`config.mk`:
```
export PLATFORM = ihp-sg13g2
export DESIGN_NAME = control_sequencer
export DESIGN_NICKNAME = d
export VERILOG_FILES = /design/src/rtl/cpu_ctrl_pkg.sv /design/src/rtl/sel_encode.sv /design/src/rtl/control_sequencer.sv
export SDC_FILE = /design/constraint.sdc
export NUM_CORES = 1
export LEC_CHECK = 0
export CORE_ASPECT_RATIO = 1.25
export CORE_MARGIN = 25
export CORE_UTILIZATION = 45
export DETAILED_ROUTE_END_ITERATION = 8
export DONT_BUFFER_PORTS = 1
export GPL_TIMING_DRIVEN = 0
export PLACE_DENSITY = 0.63
export SLEW_MARGIN = 20
export SYNTH_ARGS = -nofsm -noshare
export SYNTH_HDL_FRONTEND = slang
export SYNTH_HIERARCHICAL = 1
export SYNTH_SLANG_ARGS = --single-unit
```
`constraint.sdc`:
```
create_clock -name clk -period 2 [get_ports clk]
set_input_delay 0 -clock clk [delete_from_list [all_inputs] [get_ports clk]]
set_output_delay 0 -clock clk [all_outputs]
set_load 0.05 [all_outputs]
```
`src/rtl/cpu_ctrl_pkg.sv`:
```
// Shared definitions for the hardwired control sequencer: opcodes, IR field
// positions, micro-step states, opcode classes, ALU code map and the strobe
// bundle produced by the decoder.
package cpu_ctrl_pkg;

  // IR field bit positions
  localparam int OPC_HI = 31;
  localparam int OPC_LO = 27;
  localparam int RA_HI  = 26;
  localparam int RA_LO  = 23;
  localparam int RB_HI  = 22;
  localparam int RB_LO  = 19;
  localparam int RC_HI  = 18;
  localparam int RC_LO  = 15;

  // Opcodes
  localparam logic [4:0] OP_LD   = 5'b00000;
  localparam logic [4:0] OP_ST   = 5'b00010;
  localparam logic [4:0] OP_ADD  = 5'b00011;
  localparam logic [4:0] OP_SUB  = 5'b00100;
  localparam logic [4:0] OP_AND  = 5'b00101;
  localparam logic [4:0] OP_OR   = 5'b00110;
  localparam logic [4:0] OP_SHR  = 5'b00111;
  localparam logic [4:0] OP_SHL  = 5'b01000;
  localparam logic [4:0] OP_ROR  = 5'b01001;
  localparam logic [4:0] OP_ROL  = 5'b01010;
  localparam logic [4:0] OP_ADDI = 5'b01011;
  localparam logic [4:0] OP_ANDI = 5'b01100;
  localparam logic [4:0] OP_ORI  = 5'b01101;
  localparam logic [4:0] OP_MUL  = 5'b01110;
  localparam logic [4:0] OP_DIV  = 5'b01111;
  localparam logic [4:0] OP_NEG  = 5'b10000;
  localparam logic [4:0] OP_NOT  = 5'b10001;
  localparam logic [4:0] OP_NOP  = 5'b11000;
  localparam logic [4:0] OP_HALT = 5'b11001;

  // ALU operation codes that differ from the opcode itself
  localparam logic [4:0] ALU_ADD  = 5'b00011;
  localparam logic [4:0] ALU_AND  = 5'b00101;
  localparam logic [4:0] ALU_OR   = 5'b00110;
  localparam logic [4:0] ALU_NONE = 5'b00000;

  // Micro-step states
  typedef enum logic [3:0] {
    T0, T1, T2, T3, T4, T5, T6, T7, HALT
  } state_t;

  // Execute-sequence families
  typedef enum logic [3:0] {
    CL_ALU, CL_IMM, CL_MULDIV, CL_UNARY, CL_LD, CL_ST, CL_NOP, CL_HALT, CL_ILLEGAL
  } op_class_t;

  // Strobe bundle before register-select decoding
  typedef struct packed {
    logic       pc_out;
    logic       inc_pc;
    logic       ir_in;
    logic       mar_in;
    logic       mdr_in;
    logic       mdr_out;
    logic       mdr_read;
    logic       mem_read;
    logic       mem_write;
    logic       y_in;
    logic       zlow_in;
    logic       zhigh_in;
    logic       zlow_out;
    logic       zhigh_out;
    logic       hi_in;
    logic       lo_in;
    logic       c_out;
    logic       gra;
    logic       grb;
    logic       grc;
    logic       r_in;
    logic       r_out;
    logic       illegal;
    logic [4:0] alu_sel;
  } ctrl_t;

  function automatic op_class_t op_class(input logic [4:0] op);
    case (op)
      OP_ADD, OP_SUB, OP_AND, OP_OR, OP_SHR,
      OP_SHL, OP_ROR, OP_ROL:             op_class = CL_ALU;
      OP_ADDI, OP_ANDI, OP_ORI:           op_class = CL_IMM;
      OP_MUL, OP_DIV:                     op_class = CL_MULDIV;
      OP_NEG, OP_NOT:                     op_class = CL_UNARY;
      OP_LD:                              op_class = CL_LD;
      OP_ST:                              op_class = CL_ST;
      OP_NOP:                             op_class = CL_NOP;
      OP_HALT:                            op_class = CL_HALT;
      default:                            op_class = CL_ILLEGAL;
    endcase
  endfunction

  function automatic logic [4:0] alu_code(input logic [4:0] op);
    case (op)
      OP_ADD, OP_SUB, OP_AND, OP_OR, OP_SHR, OP_SHL, OP_ROR, OP_ROL,
      OP_MUL, OP_DIV, OP_NEG, OP_NOT:     alu_code = op;
      OP_ADDI, OP_LD, OP_ST:              alu_code = ALU_ADD;
      OP_ANDI:                            alu_code = ALU_AND;
      OP_ORI:                             alu_code = ALU_OR;
      default:                            alu_code = ALU_NONE;
    endcase
  endfunction

endpackage

```
`src/rtl/sel_encode.sv`:
```
// Register select encoder: picks ra/rb/rc from the IR according to
// Gra/Grb/Grc and turns Rin/Rout into one-hot register strobes.
module sel_encode
  import cpu_ctrl_pkg::*;
#(
  parameter int NREGS = 16
) (
  input  logic [31:0]      ir,
  input  logic             gra,
  input  logic             grb,
  input  logic             grc,
  input  logic             rin,
  input  logic             rout,
  output logic [NREGS-1:0] R_in,
  output logic [NREGS-1:0] R_out
);

  logic [3:0] sel;

  // Opcode and low immediate bits are not register selectors
  logic unused_ir_bits;
  assign unused_ir_bits = ^{ir[OPC_HI:OPC_LO], ir[RC_LO-1:0]};

  // Field select, then one-hot decode gated by the direction strobes
  always_comb begin
    sel = 4'd0;
    if (gra)      sel = ir[RA_HI:RA_LO];
    else if (grb) sel = ir[RB_HI:RB_LO];
    else if (grc) sel = ir[RC_HI:RC_LO];
    R_in  = rin  ? (NREGS'(1) << sel) : '0;
    R_out = rout ? (NREGS'(1) << sel) : '0;
  end

endmodule

```
`src/rtl/control_sequencer.sv`:
```
// Hardwired control sequencer: fetch, decode and execute micro-steps, one
// step per clock, stalling in memory wait states until mem_done. Outputs
// decode combinationally from the state register and the live IR, and are
// forced to 0 while clr is high.
module control_sequencer
  import cpu_ctrl_pkg::*;
#(
  parameter int NREGS = 16
) (
  input  logic             clk,
  input  logic             clr,
  input  logic [31:0]      ir,
  input  logic             mem_done,
  output logic [NREGS-1:0] R_in,
  output logic [NREGS-1:0] R_out,
  output logic             PCout,
  output logic             IncPC,
  output logic             IRin,
  output logic             MARin,
  output logic             MDRin,
  output logic             MDRout,
  output logic             MDRread,
  output logic             MemRead,
  output logic             MemWrite,
  output logic             Yin,
  output logic             Zlowin,
  output logic             Zhighin,
  output logic             ZLowout,
  output logic             ZHighout,
  output logic             HIin,
  output logic             LOin,
  output logic             HIout,
  output logic             LOout,
  output logic             Cout,
  output logic             PCin,
  output logic             InPortout,
  output logic [4:0]       ALUselect,
  output logic             run,
  output logic             illegal
);

  state_t     state;
  op_class_t  cls;
  logic [4:0] opcode;
  ctrl_t      c_raw;
  ctrl_t      c;

  assign opcode = ir[OPC_HI:OPC_LO];
  assign cls    = op_class(opcode);

  // Micro-step sequencing; wait states advance only on mem_done
  always_ff @(posedge clk or posedge clr) begin
    if (clr) begin
      state <= T0;
    end else begin
      case (state)
        T0: state <= T1;
        T1: if (mem_done) state <= T2;
        T2: state <= T3;
        T3: begin
          case (cls)
            CL_NOP, CL_ILLEGAL: state <= T0;
            CL_HALT:            state <= HALT;
            default:            state <= T4;
          endcase
        end
        T4: state <= (cls == CL_UNARY) ? T0 : T5;
        T5: state <= (cls == CL_ALU || cls == CL_IMM) ? T0 : T6;
        T6: begin
          case (cls)
            CL_LD:   if (mem_done) state <= T7;
            CL_ST:   state <= T7;
            default: state <= T0;
          endcase
        end
        T7: begin
          if (cls != CL_ST || mem_done) state <= T0;
        end
        HALT:    state <= HALT;
        default: state <= T0;
      endcase
    end
  end

  // Strobe decode for the current micro-step
  always_comb begin
    c_raw = '0;
    case (state)
      T0: begin
        c_raw.pc_out = 1'b1;
        c_raw.mar_in = 1'b1;
        c_raw.inc_pc = 1'b1;
      end
      T1: begin
        c_raw.mem_read = 1'b1;
        c_raw.mdr_read = 1'b1;
        c_raw.mdr_in   = 1'b1;
      end
      T2: begin
        c_raw.mdr_out = 1'b1;
        c_raw.ir_in   = 1'b1;
      end
      T3: begin
        case (cls)
          CL_ALU, CL_IMM, CL_LD, CL_ST: begin
            c_raw.grb   = 1'b1;
            c_raw.r_out = 1'b1;
            c_raw.y_in  = 1'b1;
          end
          CL_MULDIV: begin
            c_raw.gra   = 1'b1;
            c_raw.r_out = 1'b1;
            c_raw.y_in  = 1'b1;
          end
          CL_UNARY: begin
            c_raw.grb     = 1'b1;
            c_raw.r_out   = 1'b1;
            c_raw.zlow_in = 1'b1;
            c_raw.alu_sel = alu_code(opcode);
          end
          CL_ILLEGAL: c_raw.illegal = 1'b1;
          default: ;
        endcase
      end
      T4: begin
        case (cls)
          CL_ALU: begin
            c_raw.grc     = 1'b1;
            c_raw.r_out   = 1'b1;
            c_raw.zlow_in = 1'b1;
            c_raw.alu_sel = alu_code(opcode);
          end
          CL_IMM, CL_LD, CL_ST: begin
            c_raw.c_out   = 1'b1;
            c_raw.zlow_in = 1'b1;
            c_raw.alu_sel = alu_code(opcode);
          end
          CL_MULDIV: begin
            c_raw.grb      = 1'b1;
            c_raw.r_out    = 1'b1;
            c_raw.zlow_in  = 1'b1;
            c_raw.zhigh_in = 1'b1;
            c_raw.alu_sel  = alu_code(opcode);
          end
          CL_UNARY: begin
            c_raw.zlow_out = 1'b1;
            c_raw.gra      = 1'b1;
            c_raw.r_in     = 1'b1;
          end
          default: ;
        endcase
      end
      T5: begin
        case (cls)
          CL_ALU, CL_IMM: begin
            c_raw.zlow_out = 1'b1;
            c_raw.gra      = 1'b1;
            c_raw.r_in     = 1'b1;
          end
          CL_MULDIV: begin
            c_raw.zlow_out = 1'b1;
            c_raw.lo_in    = 1'b1;
          end
          CL_LD, CL_ST: begin
            c_raw.zlow_out = 1'b1;
            c_raw.mar_in   = 1'b1;
          end
          default: ;
        endcase
      end
      T6: begin
        case (cls)
          CL_MULDIV: begin
            c_raw.zhigh_out = 1'b1;
            c_raw.hi_in     = 1'b1;
          end
          CL_LD: begin
            c_raw.mem_read = 1'b1;
            c_raw.mdr_read = 1'b1;
            c_raw.mdr_in   = 1'b1;
          end
          CL_ST: begin
            c_raw.gra    = 1'b1;
            c_raw.r_out  = 1'b1;
            c_raw.mdr_in = 1'b1;
          end
          default: ;
        endcase
      end
      T7: begin
        case (cls)
          CL_LD: begin
            c_raw.mdr_out = 1'b1;
            c_raw.gra     = 1'b1;
            c_raw.r_in    = 1'b1;
          end
          CL_ST:   c_raw.mem_write = 1'b1;
          default: ;
        endcase
      end
      default: ;
    endcase
  end

  // clr blanks every strobe immediately, independent of the clock
  assign c = clr ? '0 : c_raw;

  sel_encode #(.NREGS(NREGS)) u_sel_encode (
    .ir    (ir),
    .gra   (c.gra),
    .grb   (c.grb),
    .grc   (c.grc),
    .rin   (c.r_in),
    .rout  (c.r_out),
    .R_in  (R_in),
    .R_out (R_out)
  );

  assign PCout     = c.pc_out;
  assign IncPC     = c.inc_pc;
  assign IRin      = c.ir_in;
  assign MARin     = c.mar_in;
  assign MDRin     = c.mdr_in;
  assign MDRout    = c.mdr_out;
  assign MDRread   = c.mdr_read;
  assign MemRead   = c.mem_read;
  assign MemWrite  = c.mem_write;
  assign Yin       = c.y_in;
  assign Zlowin    = c.zlow_in;
  assign Zhighin   = c.zhigh_in;
  assign ZLowout   = c.zlow_out;
  assign ZHighout  = c.zhigh_out;
  assign HIin      = c.hi_in;
  assign LOin      = c.lo_in;
  assign HIout     = 1'b0;
  assign LOout     = 1'b0;
  assign Cout      = c.c_out;
  assign PCin      = 1'b0;
  assign InPortout = 1'b0;
  assign ALUselect = c.alu_sel;
  assign illegal   = c.illegal;
  assign run       = ~clr & (state != HALT);

endmodule

```
### Word level (Yosys, flattened, before mapping)

Memories as Yosys holds them, arrays and structs flattened.
Index checks and enable logic that the tools add are counted.
W data, S select, Z words.

| storage, ports and cells | value |
|---|---|
| flip-flop bits (word level) | 4 |
| ROM bits | 128 |
| output and inout bits | 60 |
| word-level logic and storage cells | 111 |
| memories kept | 1 |

| cells by class | value |
|---|---|
| eq/ne operators | 37 |
| shifts and indexed selects | 1 |
| muxes and demuxes | 53 |
| bitwise logic cells | 2 |
| reduce and logical (&&, ||, !) cells | 16 |

Memory list:

| name | words | bits a word | read ports | clocked after memory_dff | wr ports | RTL line | source |
|---|---|---|---|---|---|---|---|
| (no name shown) | 32 | 4 | 1 | 0 | 0 | cpu_ctrl_pkg.sv:82 | `case (op)` |

Operator list:

| kind | number |
|---|---|
| $eq A5 B4 Y1 const B | 8 |
| $pmux W4 S9 | 1 |
| $eq A4 B3 Y1 const B | 8 |
| $mux W16 | 2 |
| $mux W28 | 1 |
| $mux W4 | 6 |
| $mux W1 | 21 |
| $eq A5 B3 Y1 const B | 4 |
| $pmux W5 S4 | 1 |
| $eq A4 B2 Y1 const B | 4 |
| $pmux W4 S2 | 2 |
| $shl A1 B4 Y16 const A | 1 |
| $pmux W1 S2 | 6 |
| $reduce_or A12 Y1 | 1 |
| $eq A5 B2 Y1 const B | 2 |
| $eq A5 B5 Y1 const B | 2 |
| $mux W5 | 2 |
| $pmux W5 S2 | 1 |
| $reduce_or A5 Y1 | 2 |
| $eq A4 B1 Y1 const B | 2 |
| $eq A4 B4 Y1 const B | 2 |
| $logic_not A4 Y1 | 2 |
| $mux W2 | 4 |
| $reduce_or A2 Y1 | 4 |
| other kinds (15) | 20 |

### Longest topological paths before layout

Gate-level depths: netlist (run 1).

| logic depth | value |
|---|---|
| depth in word-level cells | 11 |
| gate-level depth with buffers | 11 |

### By module

Netlist (run 1), hierarchy kept.

Modules (own cells, without submodules):

| module | times used | cells each | area each (µm²) | sequential area each (µm²) |
|---|---|---|---|---|
| control_sequencer | 1 | 145 | 1596.6 | 196.0 |
| sel_encode | 1 | 72 | 669.5 | 0.0 |

### Least setup slack after synthesis (run 1)

No wires, ideal clock.

| timing | value |
|---|---|
| kind | register -> output |
| start point | register state[1] |
| end point | output R_in[0] |
| arrival | 2.151 ns |
| required time | 2.000 ns |
| slack | -0.151 ns |
| cell stages (with the launch flop) | 11 |
| path through | dfrbpq_1 buf_8 or2_1 nand2b_2 nor3_2 or2_1 nand3b_1 and2_1 o21ai_1 buf_1 nor4_1 |

RTL lines:

| item | RTL line | source |
|---|---|---|
| start, declared | control_sequencer.sv:42 | `state_t state;` |
| start signal, assigned | control_sequencer.sv:67 | `T4: state <= (cls == CL_UNARY) ? T0 : T5;` |
| start signal, assigned | control_sequencer.sv:68 | `T5: state <= (cls == CL_ALU \|\| cls == CL_IMM) ? T0 : T6;` |
| end, declared | control_sequencer.sv:14 | `output logic [NREGS-1:0] R_in,` |

==> load_flow_metrics.sql, run 1 <==
INSERT INTO impl_metrics (metric_group, metric, value, unit) VALUES
('run_status', 'run_status', 'finished, violations left', ''),
('run_status', 'violations', 'setup timing', ''),
('clocking', 'cts_max_path_buffers', '2', ''),
('clocking', 'cts_root_buffer', 'sg13g2_buf_4', ''),
('synth', 'synth-compound-area-share', '0.203', ''),
('synth', 'synth_area_leader_cell', 'sg13g2_nor3_1', ''),
('clocking', 'tritoncts.num_buffers', '3', ''),
('route', 'detailedRoute.firstIterationViolations', '131', ''),
('clocking', 'clk_pin_slew_worst_paths', '0.03', 'ns'),
('clocking', 'cts_tree', 'done', ''),
('setup_path', 'slowest_stage', 'sg13g2_nor3_2', ''),
('finish', 'layout_stage_area_growth_over_the_synthesis_result', '40.0', '%'),
('place', 'pre_cts_ws', '-0.703', 'ns'),
('global_route', 'initial_antenna_violation_count', '0', ''),
('sta', 'timing.final.crit_period', '2.20', 'ns'),
('synth', 'netlist_top_cells_area', 'sg13g2_nor3_1, sg13g2_a21oi_1, sg13g2_dfrbpq_1', ''),
('synth', 'synth_comb_area_leader', 'simple AND/OR/NAND/NOR gates', ''),
('power_and_ir_drop', 'cellLeakagePower', '123', 'nW'),
('sta', 'slew_violations', '0', ''),
('setup_path', 'worstSetupStartpointType', 'flip-flop', ''),
('synth', 'yosys.area_share.simple', '0.561', ''),
('finish', 'antenna-diode-count', '0', ''),
('global_route', 'wire_length_of_the_first_global_routing_pass', '11700', 'um'),
('sta', 'setup_viol', '32', ''),
('route', 'routed_vias', '1746', ''),
('finish', 'final_nets', '300', ''),
('sta', 'hold_viol', '0', ''),
('floorplan', 'die-width', '113', 'um'),
('route', 'detail_route.wirelength', '8630', 'um'),
('synth', 'xor_and_xnor_fraction_of_the_mapped_netlist_area', '0.00641', ''),
('setup_path', 'delay_heaviest_family_cp', 'simple AND/OR/NAND/NOR gates', ''),
('route', 'ant_nets', '0', ''),
('global_route', 'grt_max_degree', '9', ''),
('synth', 'synth.mux.area_fraction', '0.00801', ''),
('synth', 'synth_warnings', '4', ''),
('global_route', 'track_usage', '0.0746', ''),
('power_and_ir_drop', 'cellPowerDensity', '344', 'mW/mm2'),
('synth', 'synth_flop_cell', 'sg13g2_dfrbpq_1', ''),
('sta', 'final.period_utilization', '1.10', ''),
('setup_path', 'timing.critical_path.to_type', 'output port', ''),
('clocking', 'htree_num_levels', '1', ''),
('synth', 'synth.lib_cells_used.distinct', '34', ''),
('route', 'detailedRoute.firstPassIterationCount', '4', ''),
('floorplan', 'number_of_top_level_design_ports', '95', ''),
('route', 'drt-metal2-wl', '4730', 'um'),
('floorplan', 'core-area', '0.00475', 'mm2'),
('finish', 'final_util', '0.668', ''),
('finish', 'multiInputGateArea', '0.00202', 'mm2'),
('floorplan', 'fp.dieArea', '0.0147', 'mm2'),
('finish', 'post_route_cells_drive_above_1_share', '0.350', ''),
('finish', 'registers.top_by_ff_count', 'state', ''),
('synth', 'synth_cells', '217', ''),
('synth', 'ys_seq_elements', '4', ''),
('finish', 'instances_no_fill', '263', ''),
('setup_path', 'timing.critical_path.slowest_cell_delay', '0.34', 'ns'),
('sta', 'fin_ws', '-0.203', 'ns'),
('sta', 'tightestPinTransition', '0.954', 'ns'),
('setup_path', 'crit_chain', 'buf_16 > or2_1 > nand2b_2 > nor3_2 > or2_2 > buf_2 > buf_1 > a21oi_1 > a21oi_2 > buf_1 > nand2b_2 > nor3_2', ''),
('place', 'gp_congestion', '0.608', ''),
('synth', 'synth_top_area_share', '0.132', ''),
('setup_path', 'worstPathRequired', '2.00', 'ns'),
('route', 'dr_wl_metal4', '550', 'um'),
('finish', 'layout_top_registers', 'state: 4 flops', ''),
('global_route', 'first_global_vias', '1583', ''),
('finish', 'sequential_standard_cell_area', '198', 'um2'),
('sta', 'maxClockFrequency', '454', 'MHz'),
('place', 'placed_cells_incl_taps', '230', ''),
('synth', 'netlist_area', '0.00227', 'mm2'),
('place', 'io_buffers', '0', ''),
('route', 'metal3RoutedLength', '3340', 'um'),
('synth', 'synth.yosys.seq_area_share', '0.0865', '');
==> timing repair <==
item	in CTS	in global routing
endpoints found under the setup margin	32	32
hold buffers	1	0
hold endpoints to repair	2	0
pin swaps	36	16
gates resized for setup	56	18
setup buffers	23	9
==> through the flow <==
step | total power, mW | cell area [um2] | setup TNS [ns]
after global placement | 0.737 | 2320 | -7.91
final | 1.09 | 3170 | -3.44
after CTS | 1.00 | 2980 | -2.66
after detailed placement | 0.771 | 2400 | -16.03
after global routing | 1.16 | 3170 | -6.27
after floorplan | 0.656 | 2320 | -0.504
==> report_power, final <==
part	internal [mW]	switching, mW
registers	0.152	0.0256
clock network	0.0544	0.0218
logic	0.344	0.495
total	0.550	0.542
==> path summary, 6_finish.rpt <==
check	to	cells after the start	slack, ns	startpoint
max in group asynchronous	state[1]	2	1.70	clr
hold reg to reg	state[3]	1	0.36	state[2]
setup / recovery	R_out[4]	12	-0.20	state[1]
min in group asynchronous	state[0]	2	0.28	clr
hold / removal	state[0]	3	0.05	mem_done
setup reg to reg	state[1]	7	0.98	state[1]
==> Yosys cell counts, types with 4 or more instances <==
| master | count |
|---|---|
| sg13g2_inv_1 | 8 |
| sg13g2_and2_1 | 4 |
| sg13g2_or2_1 | 5 |
| sg13g2_nor2b_1 | 7 |
| sg13g2_a21o_1 | 4 |
| sg13g2_dfrbpq_1 | 4 |
| sg13g2_nand2b_1 | 14 |
| sg13g2_nor3_2 | 5 |
| sg13g2_buf_1 | 16 |
| sg13g2_nor2_1 | 27 |
| sg13g2_buf_8 | 4 |
| sg13g2_nand3b_1 | 6 |
| sg13g2_a21oi_1 | 22 |
| sg13g2_nor3_1 | 33 |
| sg13g2_nand2_1 | 14 |
| sg13g2_o21ai_1 | 13 |
==> worst reg2reg max path: stages (launching register included) <==
cell and delay (ns):
sg13g2_dfrbpq_2 0.20, sg13g2_buf_16 0.08, sg13g2_or2_1 0.12, sg13g2_buf_1 0.11, sg13g2_nor3_2 0.13, sg13g2_a21oi_1 0.07
sg13g2_nor2b_1 0.10, sg13g2_a21oi_1 0.08
==> layout make-up <==
class | count | area share
buffer | 19 | 0.0720
clock buffer | 3 | 0.0137
inverter | 8 | 0.0137
multi-input combinational | 183 | 0.638
sequential | 4 | 0.0623
tie | 4 | 0.00915
timing repair buffer | 42 | 0.191
==> logic make-up after synthesis <==
family	Yosys count
other cells	1
flops	4
xor+xnor	1
mux	1
simple gates	135
compound gates	46
buf+inv	29
==> per-layer routing <==
layer / vias to the layer above / global-route usage
Metal4: 2 / 0.00300
Metal5: - / 0
Metal3: 92 / 0.100
Metal2: 810 / 0.209
Metal1: 842 / -
==> placed cells by master, fill, tap and decap left out, drive strengths merged, types with 2 or more instances in the layout <==
cell,Yosys,layout
o21ai,13,13
dfrbpq,4,4
a221oi,2,2
nor2b,8,8
nor4,4,4
a22oi,3,3
nand2b,16,16
buf,21,63
and2,4,4
nor3,38,38
inv,8,8
nand3b,6,6
a21oi,24,24
or2,5,5
nand4,2,2
and3,2,2
nand2,16,16
tielo,1,4
nor2,29,29
nand3,3,3
a21o,4,4
(Power assumes the default switching activity.)
==> inputs of run 2 (changes only) <==
CORE_ASPECT_RATIO = 1.1   (was 1.25)
CTS_CLUSTER_SIZE = 7   (was default)
==> load_flow_metrics.sql, run 2 (same netlist as run 1, synthesis figures left out) <==
INSERT INTO impl_metrics (metric_group, metric, value, unit) VALUES
('global_route', 'wire_length_of_the_first_global_routing_pass', '12000', 'um'),
('floorplan', 'fp.dieArea', '0.0146', 'mm2'),
('clocking', 'tritoncts.num_buffers', '3', ''),
('sta', 'slew_violations', '0', ''),
('sta', 'fin_setup_tns', '-3.82', 'ns'),
('setup_path', 'reg2regPathDepth', '7', ''),
('finish', 'final_util', '0.659', ''),
('finish', 'most_used_cells_in_the_layout_excluding_fill_and_tap_cells', 'sg13g2_buf_1, sg13g2_nor3_2, sg13g2_nor2_1, sg13g2_a21oi_1, sg13g2_o21ai_1', ''),
('route', 'detail_route.wirelength', '8570', 'um'),
('power_and_ir_drop', 'cellPowerDensity', '333', 'mW/mm2'),
('place', 'post-dp-hpwl', '6190', 'um'),
('setup_path', 'slowest_stage', 'sg13g2_nor4_2', ''),
('clocking', 'cts_root_buffer', 'sg13g2_buf_4', ''),
('global_route', 'grt_max_degree', '9', ''),
('place', 'placed_cells_incl_taps', '230', ''),
('place', 'gp_congestion', '0.565', ''),
('finish', 'post_route_cells_drive_above_1_share', '0.345', ''),
('place', 'io_buffers', '0', ''),
('setup_path', 'timing.critical_path.slowest_cell_delay', '0.47', 'ns'),
('setup_path', 'worstSetupStartpointType', 'flip-flop', ''),
('sta', 'tightestPinTransition', '0.946', 'ns'),
('finish', 'instances_no_fill', '267', ''),
('floorplan', 'nWellTaps', '0', ''),
('setup_path', 'cp_dominant_cell_by_count', 'sg13g2_buf_1', ''),
('sta', 'setup_viol', '32', ''),
('sta', 'maxSlewHeadroom', '0.623', ''),
('setup_path', 'delay_heaviest_family_cp', 'simple AND/OR/NAND/NOR gates', ''),
('setup_path', 'worstReg2RegStart', 'state[1]', ''),
('setup_path', 'worstPathRequired', '2.00', 'ns'),
('finish', 'layout_top_registers', 'state: 4 flops', ''),
('setup_path', 'crit_arrival', '2.18', 'ns'),
('power_and_ir_drop', 'netSwitchingFraction', '0.507', ''),
('floorplan', 'number_of_top_level_design_ports', '95', ''),
('clocking', 'clock_sinks', '4', ''),
('floorplan', 'dieHeight', '124', 'um'),
('floorplan', 'initial_core_util', '0.470', ''),
('setup_path', 'worst_setup_path_startpoint', 'state[1]', ''),
('power_and_ir_drop', 'internal_power', '523', 'uW'),
('sta', 'pins_over_their_fanout_limit', '0', ''),
('route', 'ant_nets', '0', ''),
('setup_path', 'critPathBufInv', '3', ''),
('setup_path', 'timing.rr.end', 'state[1]', ''),
('sta', 'maxClockFrequency', '459', 'MHz'),
('global_route', 'first_global_vias', '1634', ''),
('run_status', 'violations', 'setup timing', ''),
('clocking', 'clk_pin_slew_worst_paths', '0.03', 'ns'),
('sta', 'rsz0062_at_grt', 'true', ''),
('setup_path', 'worstSetupPathType', 'flip-flop to output port', ''),
('setup_path', 'path_depth', '10', ''),
('route', 'routed_vias', '1771', ''),
('finish', 'layout_stage_area_growth_over_the_synthesis_result', '40.4', '%'),
('clocking', 'htree_num_levels', '1', ''),
('power_and_ir_drop', 'pwr-share-comb', '0.762', ''),
('place', 'dpl-instance-area', '0.00240', 'mm2'),
('finish', 'commonest_non_fill_non_tap_cell_in_the_layout', 'sg13g2_buf_1', ''),
('clocking', 'worst_skew_pair.late_latency', '0.15', 'ns'),
('clocking', 'cts_tree', 'done', ''),
('route', 'detailedRoute.firstPassIterationCount', '4', ''),
('run_status', 'run_status', 'finished, violations left', ''),
('global_route', 'initial_antenna_violation_count', '0', ''),
('route', 'post_drt_via_cell_ratio', '6.63', ''),
('setup_path', 'crit_chain', 'buf_8 > or2_1 > nand2b_2 > nor3_2 > or2_2 > buf_1 > nand3b_1 > a21oi_2 > buf_1 > nor4_2', ''),
('setup_path', 'worstSetupEndpoint', 'R_out[0]', ''),
('route', 'detailedRoute.firstIterationViolations', '137', ''),
('power_and_ir_drop', 'sequentialPowerShare', '0.167', ''),
('setup_path', 'timing.reg2reg.setup_slack', '0.99', 'ns'),
('worst_hold_path', 'min-delay-path-class', 'primary input to async pin', ''),
('sta', 'fin_skew', '0.00183', 'ns'),
('sta', 'timing.final.crit_period', '2.18', 'ns'),
('sta', 'final.period_utilization', '1.09', ''),
('finish', 'registers.top_by_ff_count', 'state', ''),
('sta', 'hold_viol', '0', ''),
('power_and_ir_drop', 'cellLeakagePower', '121', 'nW'),
('setup_path', 'worst-path-max-fanout', '6', ''),
('finish', 'number_of_flip_flops_in_the_largest_register', '4', ''),
('sta', 'fin_ws', '-0.180', 'ns'),
('job', 'maxCapViolations', '0', ''),
('route', 'wl_per_cell', '32.1', 'um'),
('floorplan', 'num_rows', '19', ''),
('finish', 'antenna-diode-count', '0', ''),
('global_route', 'track_usage', '0.0734', ''),
('clocking', 'cts_max_path_buffers', '2', ''),
('setup_path', 'timing.critical_path.to_type', 'output port', ''),
('floorplan', 'die-width', '118', 'um'),
('route', 'drc_errors', '0', ''),
('finish', 'finalInstanceArea', '0.00318', 'mm2'),
('power_and_ir_drop', 'ir_drop', '2.76', 'mV'),
('power_and_ir_drop', 'total_switching_power', '539', 'uW'),
('floorplan', 'core-area', '0.00483', 'mm2'),
('global_route', 'overflow', '0', ''),
('power_and_ir_drop', 'power.clock.fraction', '0.071', ''),
('sta', 'hold-worst-slack', '0.00188', 'ns'),
('finish', 'final_nets', '304', '');
-- run 2: changes by cell type in the layout (fill, tap and decap cells not counted), moves of 2 or more --
| cell | previous run | this run |
|---|---|---|
| sg13g2_buf_1 | 34 | 40 |
| sg13g2_buf_4 | 6 | 9 |
| sg13g2_buf_8 | 12 | 9 |
| sg13g2_buf_2 | 7 | 5 |
| sg13g2_nand2b_1 | 13 | 11 |
| sg13g2_nand2b_2 | 3 | 5 |
-- run 2: worst min path at each step --
stage | from | endpoint | slack (ns) | cells after the start
6_report | clr | state[3] | 0.002 | 1
5_1_grt | clr | state[3] | 0.02 | 1
4_1_cts | clr | state[3] | 0.004 | 1
3_5_place_dp | mem_done | state[2] | 0.14 | 2
3_3_place_gp | mem_done | state[2] | 0.13 | 2
2_1_floorplan | clr | run | 0.12 | 1
-- run 2: power by group through the flow --
stage               sequential [mW]  clock (mW)  combinational, mW
floorplan                     0.166           0              0.490
global placement              0.171           0              0.568
detailed placement            0.172           0              0.599
CTS                           0.176      0.0766              0.729
global route                  0.181      0.0796              0.859
finish                        0.177      0.0756              0.808
-- run 2: what timing repair did --
action / CTS / global route
setup endpoints to repair: 32 / 32
gates resized for setup: 59 / 14
setup buffers: 23 / 14
endpoints found under the hold margin: 2 / 0
pin swaps: 33 / 27
hold buffers: 1 / 0
-- run 2: layer usage --
metal   GRT usage  vias up  wire [um]
Metal5          0        -          0
Metal4    0.00413        0        389
Metal1          -      846          -
Metal2      0.195      868       4630
Metal3      0.106       57       3550
-- run 2: layout make-up --
| class | count | area (um2) |
|---|---|---|
| fillers | 270 | 1640 |
| tie cells | 4 | 29.0 |
| repair buffers | 47 | 622 |
| flip-flops and latches | 4 | 200 |
| clock buffers | 3 | 43.5 |
| multi-input cells | 183 | 2030 |
| plain buffers | 18 | 210 |
| inverters | 8 | 43.5 |
-- run 2: per-stage QoR --
step	worst slack [ns]	total power, mW
2_1_floorplan	-0.0677	0.656
3_3_place_gp	-0.345	0.739
3_5_place_dp	-0.693	0.771
4_1_cts	-0.0834	0.981
5_1_grt	-0.271	1.12
6_report	-0.180	1.06
